--- src/rtl/wb_stage_pipe_if.sv ---
// Handshake and payload bundle between the MEM side, the write-back stage and its consumer.
// The stage connects through the slave modport and the driving side through the master modport.
interface wb_stage_pipe_if #(
    parameter int DATA_WITDH = 32,
    parameter int ADDR_WITDH = 32
);
    logic                  flush;
    logic                  in_valid;
    logic                  in_ready;
    logic                  reg_wem;
    logic [4:0]            rdm;
    logic [ADDR_WITDH-1:0] pcnm;
    logic [DATA_WITDH-1:0] alu_resultm;
    logic [1:0]            wb_ctrm;
    logic [DATA_WITDH-1:0] data_out;
    logic                  out_valid;
    logic                  out_ready;
    logic                  reg_wew;
    logic [4:0]            rdw;
    logic [ADDR_WITDH-1:0] pcnw;
    logic [DATA_WITDH-1:0] alu_resultw;
    logic [1:0]            wb_ctrw;
    logic [DATA_WITDH-1:0] data_outw;
    logic [DATA_WITDH-1:0] wb_data;
    logic                  rf_we;

    modport slave (
        input  flush, in_valid, reg_wem, rdm, pcnm, alu_resultm, wb_ctrm, data_out, out_ready,
        output in_ready, out_valid, reg_wew, rdw, pcnw, alu_resultw, wb_ctrw, data_outw,
               wb_data, rf_we
    );

    modport master (
        output flush, in_valid, reg_wem, rdm, pcnm, alu_resultm, wb_ctrm, data_out, out_ready,
        input  in_ready, out_valid, reg_wew, rdw, pcnw, alu_resultw, wb_ctrw, data_outw,
               wb_data, rf_we
    );
endinterface

--- src/rtl/wb_stage_pipe.sv ---
// Write-back pipeline stage: a 2-entry skid buffer (SKID=1) or a single register (SKID=0)
// holding MEM results, with the write-back value select and register-file write strobe.
module wb_stage_pipe #(
    parameter int DATA_WITDH = 32,
    parameter int ADDR_WITDH = 32,
    parameter int SKID       = 1
) (
    input  logic              clk,
    input  logic              rst,
    wb_stage_pipe_if.slave    bus
);

    typedef struct packed {
        logic                  we;
        logic [4:0]            rd;
        logic [ADDR_WITDH-1:0] pcn;
        logic [DATA_WITDH-1:0] alu;
        logic [1:0]            ctr;
        logic [DATA_WITDH-1:0] dout;
    } entry_t;

    typedef enum logic [1:0] {EMPTY, ONE, TWO} state_t;

    state_t state;
    entry_t main_entry;
    entry_t skid_entry;
    entry_t in_entry;
    logic   main_valid;
    logic   skid_valid;
    logic   in_ready;
    logic   take_in;
    logic   take_out;

    assign main_valid = (state != EMPTY);
    assign skid_valid = (state == TWO);

    // The skid variant keeps in_ready purely registered; the single-register variant
    // trades that for full throughput by looking at out_ready.
    assign in_ready = (SKID != 0) ? ~skid_valid : (~main_valid | bus.out_ready);

    assign in_entry = '{we: bus.reg_wem, rd: bus.rdm, pcn: bus.pcnm,
                        alu: bus.alu_resultm, ctr: bus.wb_ctrm, dout: bus.data_out};

    assign take_in  = bus.in_valid & in_ready;
    assign take_out = main_valid & bus.out_ready;

    always_ff @(posedge clk) begin
        if (rst) begin
            state      <= EMPTY;
            main_entry <= '0;
            skid_entry <= '0;
        end else if (bus.flush) begin
            state <= EMPTY;
        end else begin
            case (state)
                EMPTY: begin
                    if (take_in) begin
                        main_entry <= in_entry;
                        state      <= ONE;
                    end
                end
                ONE: begin
                    if (take_in && take_out) begin
                        main_entry <= in_entry;
                    end else if (take_in) begin
                        skid_entry <= in_entry;
                        state      <= TWO;
                    end else if (take_out) begin
                        state <= EMPTY;
                    end
                end
                TWO: begin
                    if (take_out) begin
                        main_entry <= skid_entry;
                        state      <= ONE;
                    end
                end
                default: state <= EMPTY;
            endcase
        end
    end

    logic [DATA_WITDH-1:0] pcn_ext;

    generate
        if (ADDR_WITDH >= DATA_WITDH) begin : g_pcn_trunc
            assign pcn_ext = main_entry.pcn[DATA_WITDH-1:0];
        end else begin : g_pcn_zext
            assign pcn_ext = {{(DATA_WITDH-ADDR_WITDH){1'b0}}, main_entry.pcn};
        end
    endgenerate

    logic [DATA_WITDH-1:0] wb_sel;

    always_comb begin
        wb_sel = '0;
        case (main_entry.ctr)
            2'b00:   wb_sel = main_entry.alu;
            2'b01:   wb_sel = main_entry.dout;
            2'b10:   wb_sel = pcn_ext;
            default: wb_sel = '0;
        endcase
    end

    assign bus.in_ready    = in_ready;
    assign bus.out_valid   = main_valid;
    assign bus.reg_wew     = main_entry.we;
    assign bus.rdw         = main_entry.rd;
    assign bus.pcnw        = main_entry.pcn;
    assign bus.alu_resultw = main_entry.alu;
    assign bus.wb_ctrw     = main_entry.ctr;
    assign bus.data_outw   = main_entry.dout;
    assign bus.wb_data     = wb_sel;
    // x0 is hardwired, so writes to it never strobe the register file.
    assign bus.rf_we       = main_valid & main_entry.we & (main_entry.rd != 5'd0) & bus.out_ready;

endmodule

--- src/flat_wrapper.sv ---
// flat-port wrapper written by rule: the top's interface ports become plain ports
module wb_stage_pipe_flat 
#(
    parameter int DATA_WITDH = 32,
    parameter int ADDR_WITDH = 32,
    parameter int SKID       = 1
)
  (clk, rst, bus_flush, bus_in_valid, bus_reg_wem, bus_rdm, bus_pcnm, bus_alu_resultm, bus_wb_ctrm, bus_data_out, bus_out_ready, bus_in_ready, bus_out_valid, bus_reg_wew, bus_rdw, bus_pcnw, bus_alu_resultw, bus_wb_ctrw, bus_data_outw, bus_wb_data, bus_rf_we);
  wb_stage_pipe_if #(.DATA_WITDH(DATA_WITDH), .ADDR_WITDH(ADDR_WITDH)) bus_i ();
  input  logic clk;
  input  logic rst;
  input wire logic [$bits(bus_i.flush)-1:0] bus_flush;
  input wire logic [$bits(bus_i.in_valid)-1:0] bus_in_valid;
  input wire logic [$bits(bus_i.reg_wem)-1:0] bus_reg_wem;
  input wire logic [$bits(bus_i.rdm)-1:0] bus_rdm;
  input wire logic [$bits(bus_i.pcnm)-1:0] bus_pcnm;
  input wire logic [$bits(bus_i.alu_resultm)-1:0] bus_alu_resultm;
  input wire logic [$bits(bus_i.wb_ctrm)-1:0] bus_wb_ctrm;
  input wire logic [$bits(bus_i.data_out)-1:0] bus_data_out;
  input wire logic [$bits(bus_i.out_ready)-1:0] bus_out_ready;
  output wire logic [$bits(bus_i.in_ready)-1:0] bus_in_ready;
  output wire logic [$bits(bus_i.out_valid)-1:0] bus_out_valid;
  output wire logic [$bits(bus_i.reg_wew)-1:0] bus_reg_wew;
  output wire logic [$bits(bus_i.rdw)-1:0] bus_rdw;
  output wire logic [$bits(bus_i.pcnw)-1:0] bus_pcnw;
  output wire logic [$bits(bus_i.alu_resultw)-1:0] bus_alu_resultw;
  output wire logic [$bits(bus_i.wb_ctrw)-1:0] bus_wb_ctrw;
  output wire logic [$bits(bus_i.data_outw)-1:0] bus_data_outw;
  output wire logic [$bits(bus_i.wb_data)-1:0] bus_wb_data;
  output wire logic [$bits(bus_i.rf_we)-1:0] bus_rf_we;
  assign bus_i.flush = bus_flush;
  assign bus_i.in_valid = bus_in_valid;
  assign bus_i.reg_wem = bus_reg_wem;
  assign bus_i.rdm = bus_rdm;
  assign bus_i.pcnm = bus_pcnm;
  assign bus_i.alu_resultm = bus_alu_resultm;
  assign bus_i.wb_ctrm = bus_wb_ctrm;
  assign bus_i.data_out = bus_data_out;
  assign bus_i.out_ready = bus_out_ready;
  assign bus_in_ready = bus_i.in_ready;
  assign bus_out_valid = bus_i.out_valid;
  assign bus_reg_wew = bus_i.reg_wew;
  assign bus_rdw = bus_i.rdw;
  assign bus_pcnw = bus_i.pcnw;
  assign bus_alu_resultw = bus_i.alu_resultw;
  assign bus_wb_ctrw = bus_i.wb_ctrw;
  assign bus_data_outw = bus_i.data_outw;
  assign bus_wb_data = bus_i.wb_data;
  assign bus_rf_we = bus_i.rf_we;
  wb_stage_pipe #(.DATA_WITDH(DATA_WITDH), .ADDR_WITDH(ADDR_WITDH), .SKID(SKID)) u_core (.clk(clk), .rst(rst), .bus(bus_i));
endmodule
--- config.mk ---
export PLATFORM = asap7
export DESIGN_NAME = wb_stage_pipe_flat
export DESIGN_NICKNAME = d
export VERILOG_FILES = /design/src/rtl/wb_stage_pipe_if.sv /design/src/rtl/wb_stage_pipe.sv /design/src/flat_wrapper.sv
export SDC_FILE = /design/constraint.sdc
export NUM_CORES = 1
export LEC_CHECK = 0
export BUFFER_PORTS_ARGS = -buffer_cell BUFx4_ASAP7_75t_R
export CAP_MARGIN = 0
export CORE_UTILIZATION = 40
export CORNER = BC
export DETAILED_ROUTE_END_ITERATION = 10
export HOLD_SLACK_MARGIN = 2.0
export PLACE_DENSITY = 0.63
export SYNTH_ARGS = -nofsm -noshare
export SYNTH_HDL_FRONTEND = slang
export SYNTH_SLANG_ARGS = --single-unit
export TNS_END_PERCENT = 10
--- constraint.sdc ---
# times in ps, capacitances in fF
create_clock -name clk -period 180 [get_ports clk]
set_input_delay 9 -clock clk [delete_from_list [all_inputs] [get_ports clk]]
set_output_delay 9 -clock clk [all_outputs]
set_load 5 [all_outputs]
Word level (Yosys, flattened, before mapping)
Cells that the tools add are included.
W data, S select, Z words.
{ "word_totals": {"input_bits": 109, "elab_cells": 51, "ff_bits": 210} }
{ "classes": {"bitwise_logic": 8, "n_eq_ne": 9, "muxes": 11, "n_reduce_logical": 10} }
{ "op_table": {"columns": ["operator", "n"], "rows": [
  ["$mux W104", 3],
  ["$pmux W104 S3", 1],
  ["$pmux W32 S3", 1],
  ["$mux W2", 5],
  ["$reduce_and A4 Y1", 2],
  ["$pmux W2 S3", 1],
  ["$and A1 B1 Y1", 5],
  ["$reduce_and A5 Y1", 1],
  ["$reduce_bool A5 Y1", 1],
  ["$eq A2 B1 Y1 const B", 2],
  ["$eq A2 B2 Y1 const B", 2],
  ["$logic_not A2 Y1", 2],
  ["$ne A2 B1 Y1 const B", 2],
  ["$ne A2 B2 Y1 const B", 2],
  ["$ne A3 B1 Y1 const B", 1],
  ["$not A1 Y1", 3],
  ["$reduce_bool A3 Y1", 1],
  ["$reduce_bool A2 Y1", 1],
  ["$reduce_or A2 Y1", 1],
  ["$logic_and A1 B1 Y1", 1]
]} }

Depth between registers and ports, before layout
Gate-level depths: netlist (run 1).
{ "logic_depth": {"ltp_word": 6, "depth_mapped": 7, "ltp_nobuf": 4} }

Worst setup path after synthesis (run 1)
OpenSTA, ideal clock, no wires.
{ "synth_timing": {"path_kind": "reg-to-reg", "startpoint": "register u_core.state[1]", "endpoint": "register u_core.main_entry (netlist bit u_core.bus.data_outw[23])", "path_stages_with_launch": 7, "arrival_ps": 178.4, "required_time_ps": 164.8, "setup_ps": 15.2, "path_slack_ps": -13.5, "n_path_buf": 2, "cell_sequence": "DFFHQNx1 INVx1 NAND2x1 BUFx3 BUFx4f OA211x2 AO21x1"} }
{ "synth_between": {"elab_chain_cells": 6, "elab_cells_between_ends": 14} }
{ "synth_rtl": {"columns": ["item", "line_no", "rtl"], "rows": [
  ["from (decl)", "wb_stage_pipe.sv:24", "state_t state;"],
  ["from (signal assigned)", "wb_stage_pipe.sv:49", "state <= EMPTY;"],
  ["from (signal assigned)", "wb_stage_pipe.sv:53", "state <= EMPTY;"],
  ["from (signal assigned)", "wb_stage_pipe.sv:59", "state <= ONE;"],
  ["$eq A2 B2 Y1 *", "wb_stage_pipe.sv:35", "assign skid_valid = (state == TWO);"],
  ["$not A1 Y1 *", "wb_stage_pipe.sv:39", "assign in_ready = (SKID != 0) ? ~skid_valid : (~main_valid | bus.out_ready);"],
  ["via bus_in_ready", "flat_wrapper.sv:21", "output wire logic [$bits(bus_i.in_ready)-1:0] bus_in_ready;"],
  ["$and A1 B1 Y1 *", "wb_stage_pipe.sv:44", "assign take_in = bus.in_valid & in_ready;"],
  ["$logic_and A1 B1 Y1", "wb_stage_pipe.sv:63", "if (take_in && take_out) begin"],
  ["$ne A2 B1 Y1 (no source line)", null, null],
  ["$reduce_and A5 Y1 (no source line) *", null, null],
  ["to (signal assigned)", "wb_stage_pipe.sv:58", "main_entry <= in_entry;"],
  ["to (signal assigned)", "wb_stage_pipe.sv:64", "main_entry <= in_entry;"],
  ["to (signal assigned)", "wb_stage_pipe.sv:74", "main_entry <= skid_entry;"],
  ["to (decl)", "wb_stage_pipe.sv:25", "entry_t main_entry;"]
]} }
The timed path passes the listed nets; every way through them passes the cells marked *.
A chain may end at the register's enable or synchronous reset.

Worst setup path after layout (run 1)
{ "layout_timing": {"startpoint": "register u_core.state[1]", "endpoint": "output port bus_in_ready"} }
{ "layout_between": {"elab_chain_cells": 2} }
{ "layout_rtl": {"columns": ["item", "line_no"], "rows": [
  ["$eq A2 B2 Y1", "wb_stage_pipe.sv:35"],
  ["$not A1 Y1", "wb_stage_pipe.sv:39"],
  ["to (decl)", "flat_wrapper.sv:21"]
]} }
No other way between the ends.

==> results of run 1 <==
[sequential cells by signal, indices dropped and copies added (netlist names)]
signal,flops
u_core.skid_entry,104
u_core.bus.alu_resultw,32
u_core.bus.data_outw,32
u_core.bus.pcnw,32
u_core.bus.rdw,5
u_core.bus.wb_ctrw,2
u_core.state,2
u_core.bus.reg_wew,1
[cell type report]
cell class	count	area [um^2]	share of cell area, %
clock buffer	44	6.44	2.82
clock inverter	1	0.0729	0.0318
inverter	214	9.40	4.11
multi-input combinational	769	78.0	34.1
sequential	210	61.3	26.8
tap	146	4.26	1.86
timing repair buffer	755	69.5	30.4
[layout by cell type (no fill, tap or decap)]
cell type | netlist | routed
BUFx8 | 0 | 24
INVx2 | 0 | 1
DFFHQNx2 | 0 | 3
NOR2x2 | 1 | 2
AO22x1 | 1 | 1
BUFx2 | 107 | 434
BUFx10 | 0 | 4
AND2x2 | 1 | 1
OA21x2 | 32 | 32
INVx3 | 0 | 2
OA22x2 | 1 | 1
BUFx3 | 22 | 29
AND5x1 | 1 | 1
BUFx6f | 11 | 63
OA211x2 | 312 | 312
BUFx16f | 0 | 1
AND3x1 | 33 | 33
BUFx4f | 2 | 10
DFFHQNx1 | 210 | 207
OR4x2 | 0 | 1
BUFx12 | 0 | 3
INVx1 | 214 | 212
AO21x1 | 241 | 241
AND4x1 | 2 | 2
NAND2x1 | 139 | 127
BUFx24 | 0 | 2
NAND2x2 | 1 | 13
OAI21x1 | 2 | 2
BUFx4 | 0 | 222
BUFx12f | 0 | 7
[logic make-up after synthesis]
| family | share of synthesized area (%) |
|---|---|
| flops | 38.4 |
| compound gates | 38.4 |
| buf+inv | 13.1 |
| simple gates | 10.0 |
[where the power goes]
| part | switching (mW) | leakage, nW | internal, mW | total [mW] |
|---|---|---|---|---|
| Clock | 0.660 | 5.44 | 0.886 | 1.55 |
| Sequential | 0.0345 | 34.6 | 1.85 | 1.88 |
| Combinational | 0.520 | 122 | 0.631 | 1.15 |
[routing by layer]
layer | track usage, % | share of wire, %
M2 | 27.7 | 38
M3 | 24.7 | 49
M4 | 3.18 | 9.4
M5 | 2.63 | 3.7
M6 | 0 | 0
M7 | 0 | 0
[critical path, cell delays in order (launching register included)]
cell      delay (ps)
DFFHQNx2          46
BUFx6f            17
INVx2             13
NAND2x2           17
BUFx12f           19
BUFx6f            25
[stage by stage]
step	instances	instance area, um^2	setup WS (ps)	hold WS (ps)
floorplan	1335	159	-4.72	16.9
global placement	1654	186	-0.885	37.5
detailed placement	1654	186	-4.16	37.7
CTS	2059	222	-58.0	-16.8
global route	2139	229	-67.3	5.13
finish	2139	229	-60.7	8.92
[how the worst max path moves through the flow]
| stage | cells after the start | slack [ps] | end |
|---|---|---|---|
| floorplan | 6 | -5 | u_core.bus.data_outw[23] |
| global placement | 6 | -0.9 | u_core.skid_entry[81] |
| detailed placement | 6 | -4 | u_core.skid_entry[78] |
| CTS | 6 | -58 | bus_wb_data[11] |
| global route | 5 | -67 | bus_in_ready |
| finish | 5 | -61 | bus_in_ready |
[what timing repair did]
action / 4_1_cts / 5_1_grt
gates resized for setup: 86 / 24
endpoints found under the hold margin: 210 / 40
setup endpoints to repair: 80 / 243
pin swaps: 2 / 27
hold buffers: 345 / 80
cloned: 7 / 1
setup buffers: 9 / 0
[synth_stat cells, drive strengths merged]
cell / count / area share (%)
AND2: 1 / 0.055
AND3: 33 / 1.8
AND4: 2 / 0.13
AND5: 1 / 0.073
AO21: 241 / 13
AO22: 1 / 0.082
BUF: 142 / 7.3
DFFHQN: 210 / 38
INV: 214 / 5.9
NAND2: 140 / 7.7
NOR2: 2 / 0.15
OA21: 32 / 2.0
OA211: 312 / 23
OA22: 1 / 0.091
OAI21: 2 / 0.15
OR4: 1 / 0.064
==> metrics.csv, run 1 <==
stage,metric,value,unit
die,Core Region,393,um^2
detailed_routing,DR DRC count,0,
timing,Clock Skew,6.05,ps
global_routing,largest net degree at the start of global routing,74,
worst_hold_path,hold endpoint,u_core.skid_entry[44],
die,IO Pins,248,
die,Die Span Y,22.0,um
detailed_routing,DR vias,15300,
worst_hold_path,cell depth of the worst hold path,6,
worst_setup_path,Setup Crit Path Kind,register to output port,
clock_network,CTS Root Cell,BUFx4,
detailed_routing,DR pass1 iterations,4,
timing,Final Hold Vio Count,0,
flow_run,max cap viols,0,
worst_setup_path,crit path from,u_core.state[1],
timing,Max Fclk,4150,MHz
final_layout,area growth from synthesis to layout,43.7,%
timing,period utilisation layout,134,%
synthesis,Post-Syn Area,159,um^2
detailed_routing,Routed Antenna Nets,0,
synthesis,Cells after Synth,1335,
worst_setup_path,WP data required,171,ps
timing,relative slew slack,51.5,%
status,failing checks,setup timing,
worst_setup_path,CP Max Fanout,30,
clock_network,CTS max path bufs,3,
global_routing,gr usage total,12.0,%
pwr,worst vdd ir,9.41,mV
clock_network,later-pin clock latency in the skew report,74,ps
die,row count,73,
placed_design,GP Congestion,0.558,
timing,Final setup viols,216,
final_layout,share of layout cells above drive strength 1,58.6,%
worst_hold_path,Hold Startpoint,bus_alu_resultm[10],
synthesis,post-synthesis sequential area ratio,38.4,%
final_layout,# diodes,0,
worst_setup_path,Reg-to-Reg End,u_core.bus.pcnw[19],
worst_setup_path,CP arrival,232,ps
detailed_routing,Iter 0 DRT Violations,380,
placed_design,Port Buffers,247,
synthesis,synth warn,1,
placed_design,HPWL after DPL,3330,um
clock_network,"Clk pin slew, worst setup/hold paths",13,ps
pwr,Lkg Pwr,162,nW
timing,RSZ-0062 raised after global routing,true,
clock_network,H-tree levels,1,
timing,setup_tns,-3814,ps
status,outcome,"complete, but fails checks",
global_routing,gr ovfl total,0,
final_layout,final core occ,58.3,%
pwr,power consumption,4.58,mW
final_layout,nets,2085,
global_routing,global-route wire length before repair,7390,um
die,initial core utilization,40.6,%
synthesis,syn nets,1444,
timing,Tmin final,241,ps
clock_network,CTS tree,done,
final_layout,Fillers,2054,
die,Die Footprint,482,um^2
detailed_routing,total wire length,5080,um
detailed_routing,M4 wire len,475,um
worst_setup_path,crit start category,register,
detailed_routing,Vias/cell,7.16,
timing,Final WS setup,-60.7,ps
timing,Pins Over Slew Limit,0,
pwr,PwrDens,20000,nW/um^2
worst_setup_path,Worst R2R Path Depth,6,
clock_network,Num CTS Buffers,26,
synthesis,Yosys cell types,21,
worst_setup_path,FF-to-FF setup slack,-20,ps
detailed_routing,M3 WL,2500,um
detailed_routing,routed length per placed instance,2.37,um
synthesis,synthesized flop and latch total,210,
synthesis,Syn Area/Cell,0.119,um^2
worst_setup_path,reg2reg start,u_core.state[1],
worst_setup_path,crit end category,output port,
worst_hold_path,Hold Crit Class,input port to register,
detailed_routing,M2 WL,1920,um
clock_network,clock sink count,210,
die,Die Wd,22.0,um
timing,Slew @ Worst Pin,155,ps
global_routing,vias in the first global route,13600,
Note: power is estimated with default switching activity, not from simulation.
==> run 2: changes to the inputs <==
--- a/config.mk
+++ b/config.mk
@@ -11,6 +11,7 @@
 export CORNER = BC
 export DETAILED_ROUTE_END_ITERATION = 10
 export HOLD_SLACK_MARGIN = 2.0
+export MAX_ROUTING_LAYER = M5
 export PLACE_DENSITY = 0.63
 export SYNTH_ARGS = -nofsm -noshare
 export SYNTH_HDL_FRONTEND = slang
==> metrics.csv, run 2 (synthesis gave the netlist of run 1 again) <==
stage,metric,value,unit,change
pwr,power consumption,4.46,mW,was 4.58 mW
worst_setup_path,Setup Crit Path Kind,register to output port,,unchanged
pwr,Sw Pwr,1.19,mW,was 1.21 mW
pwr,Int Pwr,3.28,mW,was 3.37 mW
status,outcome,"complete, but fails checks",,unchanged
pwr,worst vdd ir,5.90,mV,was 9.41 mV
pwr,Sequential Power Share,42.2,%,was 41.1%
global_routing,vias in the first global route,13400,,"was 13,600"
timing,Tmin final,238,ps,was 241 ps
final_layout,share of layout cells above drive strength 1,58.4,%,was 58.6%
timing,RSZ-0062 raised after global routing,true,,unchanged
clock_network,CTS Root Cell,BUFx4,,unchanged
worst_setup_path,CP Max Fanout,16,,was 30
detailed_routing,total wire length,5040,um,was 5080 um
timing,Max Fclk,4210,MHz,was 4150 MHz
die,Die Wd,22.0,um,unchanged
clock_network,"Clk pin slew, worst setup/hold paths",13,ps,about the same
detailed_routing,DR vias,15200,,"was 15,300"
clock_network,CTS max path bufs,3,,unchanged
detailed_routing,DR pass1 iterations,4,,unchanged
worst_setup_path,worst-path cell with the longest stage delay,DFFHQNx2,,unchanged
timing,Slew @ Worst Pin,134,ps,was 155 ps
final_layout,Post-Layout Inst Area,228,um^2,was 229 um^2
worst_setup_path,crit end category,output port,,unchanged
global_routing,largest net degree at the start of global routing,72,,was 74
clock_network,clock sink count,210,,unchanged
final_layout,max reg flops,104,,unchanged
global_routing,gr ovfl total,0,,unchanged
worst_setup_path,WP data required,171,ps,about the same
timing,period utilisation layout,132,%,was 134%
die,Die Footprint,482,um^2,unchanged
die,IO Pins,248,,unchanged
final_layout,area growth from synthesis to layout,42.9,%,was 43.7%
placed_design,GP Congestion,0.610,,was 0.558
timing,relative slew slack,58.1,%,was 51.5%
detailed_routing,Routed Antenna Nets,0,,unchanged
global_routing,gr usage total,15.6,%,was 12.0%
placed_design,Port Buffers,247,,unchanged
detailed_routing,DR DRC count,0,,unchanged
final_layout,# diodes,0,,unchanged
worst_setup_path,CP arrival,229,ps,was 232 ps
detailed_routing,Vias/cell,7.18,,was 7.16
global_routing,global-route wire length before repair,7380,um,was 7390 um
worst_setup_path,crit start category,register,,unchanged
final_layout,nets,2073,,"was 2,085"
clock_network,H-tree levels,1,,unchanged
clock_network,Num CTS Buffers,25,,was 26
final_layout,most flop-heavy register,u_core.skid_entry,,unchanged
worst_setup_path,crit-path leading delay family,buffers and inverters,,unchanged
status,failing checks,setup timing,,unchanged
clock_network,later-pin clock latency in the skew report,72,ps,was 74 ps
timing,Final setup viols,141,,was 216
placed_design,area post-placement,186,um^2,about the same
final_layout,"most common cell after layout, fill and taps aside",BUFx2,,unchanged
worst_hold_path,Hold Crit Class,input port to register,,unchanged
worst_setup_path,cells along the critical path,BUFx6f > BUFx6f > NAND2x1 > OA21x2 > AO21x1 > BUFx4,,was BUFx6f > INVx2 > NAND2x2 > BUFx12f > BUFx6f
final_layout,"commonest cells after routing, fill and taps aside","BUFx2 (434), OA211x2 (312), AO21x1 (240)",,"was BUFx2 (434), OA211x2 (312), AO21x1 (241)"
clock_network,CTS tree,done,,unchanged
final_layout,final core occ,58.0,%,was 58.3%
timing,Final Hold Vio Count,0,,unchanged
timing,Clock Skew,3.46,ps,was 6.05 ps
pwr,Sw Share,26.6,%,was 26.5%
die,Core Region,393,um^2,unchanged
pwr,PwrDens,19600,nW/um^2,"was 20,000 nW/um^2"
timing,Pins Over Slew Limit,0,,unchanged
timing,Final WS setup,-57.6,ps,was -60.7 ps
die,row count,73,,unchanged
pwr,combinational cell fraction of total power,25.7,%,was 25.1%
placed_design,HPWL after DPL,3320,um,was 3330 um
worst_setup_path,cell mode on critical path,BUFx6f,,unchanged
detailed_routing,Iter 0 DRT Violations,516,,was 380
worst_setup_path,worst path buffer plus inverter count,3,,was 4
die,initial core utilization,40.6,%,unchanged
pwr,Lkg Pwr,162,nW,about the same
flow_run,max cap viols,0,,unchanged
detailed_routing,routed length per placed instance,2.37,um,about the same
die,Die Span Y,22.0,um,unchanged
worst_setup_path,CP max stage delay,42,ps,was 46 ps
pwr,Clock power frac,32.1,%,was 33.7%
[run 2: changes by cell type in the layout (fill, tap and decap cells not counted), sizes merged]
cell | previous run | this run
BUF | 799 | 784
INV | 215 | 214
[run 2: power groups by stage]
stage | Combinational (mW) | Clock (mW) | Sequential (mW)
2_1_floorplan | 0.591 | 0 | 1.93
3_3_place_gp | 0.885 | 0 | 1.94
3_5_place_dp | 0.887 | 0 | 1.94
4_1_cts | 1.09 | 1.44 | 1.88
5_1_grt | 1.19 | 1.50 | 1.88
6_report | 1.15 | 1.43 | 1.88
[run 2: what timing repair did]
item / CTS / global route
pin swaps: 1 / 2
setup endpoints to repair: 37 / 195
gates resized for setup: 69 / 22
hold buffers: 340 / 84
hold endpoints to repair: 210 / 43
setup buffers: 4 / 1
cloned: 5 / 2
[run 2: final cells by class]
type                    instances  area, um^2
inverters                     214        9.42
flip-flops and latches        210        61.3
repair buffers                744        68.8
fillers                      2046         165
multi-input cells             769        78.1
well taps                     146        4.26
clock buffers                  40        5.82
[run 2: per-layer routing]
layer  routed length, um  vias to the layer above  track usage (%)
M7                     0                        -                -
M3                  2460                      996             24.5
M6                     0                        0                -
M4                   478                      166             2.83
M1                     -                     5863                -
M2                  1940                     8220             28.2
M5                   165                        0             2.32
[run 2: final timing paths]
| check | slack, ps | end | start | cells after the start |
|---|---|---|---|---|
| setup / recovery | -58 | bus_wb_data[28] | u_core.bus.wb_ctrw[0] | 6 |
| hold / removal | 5 | u_core.skid_entry[78] | rst | 4 |
| setup reg to reg | -16 | u_core.bus.pcnw[10] | u_core.state[0] | 6 |
| hold reg to reg | 57 | u_core.skid_entry[11] | u_core.skid_entry[11] | 2 |
[run 2: worst reg2reg max path, stage by stage, from the launching register on]
cell and delay, ps:
DFFHQNx2 44, BUFx6f 17, NOR2x1 11, OA22x2 31, NOR2x2 23, BUFx6f 25
AO21x1 42
[run 2: stage by stage]
stage	setup WS (ps)	setup TNS [ps]	cells	hold slack (ps)
after floorplan	-4.72	-150	1335	16.9
after CTS	-58.5	-1996	2036	-15.8
after global routing	-65.3	-3269	2123	4.37
after detailed placement	-0.150	-0.264	1647	37.6
after global placement	-0.744	-1.36	1647	37.6
final	-57.6	-2619	2123	4.80
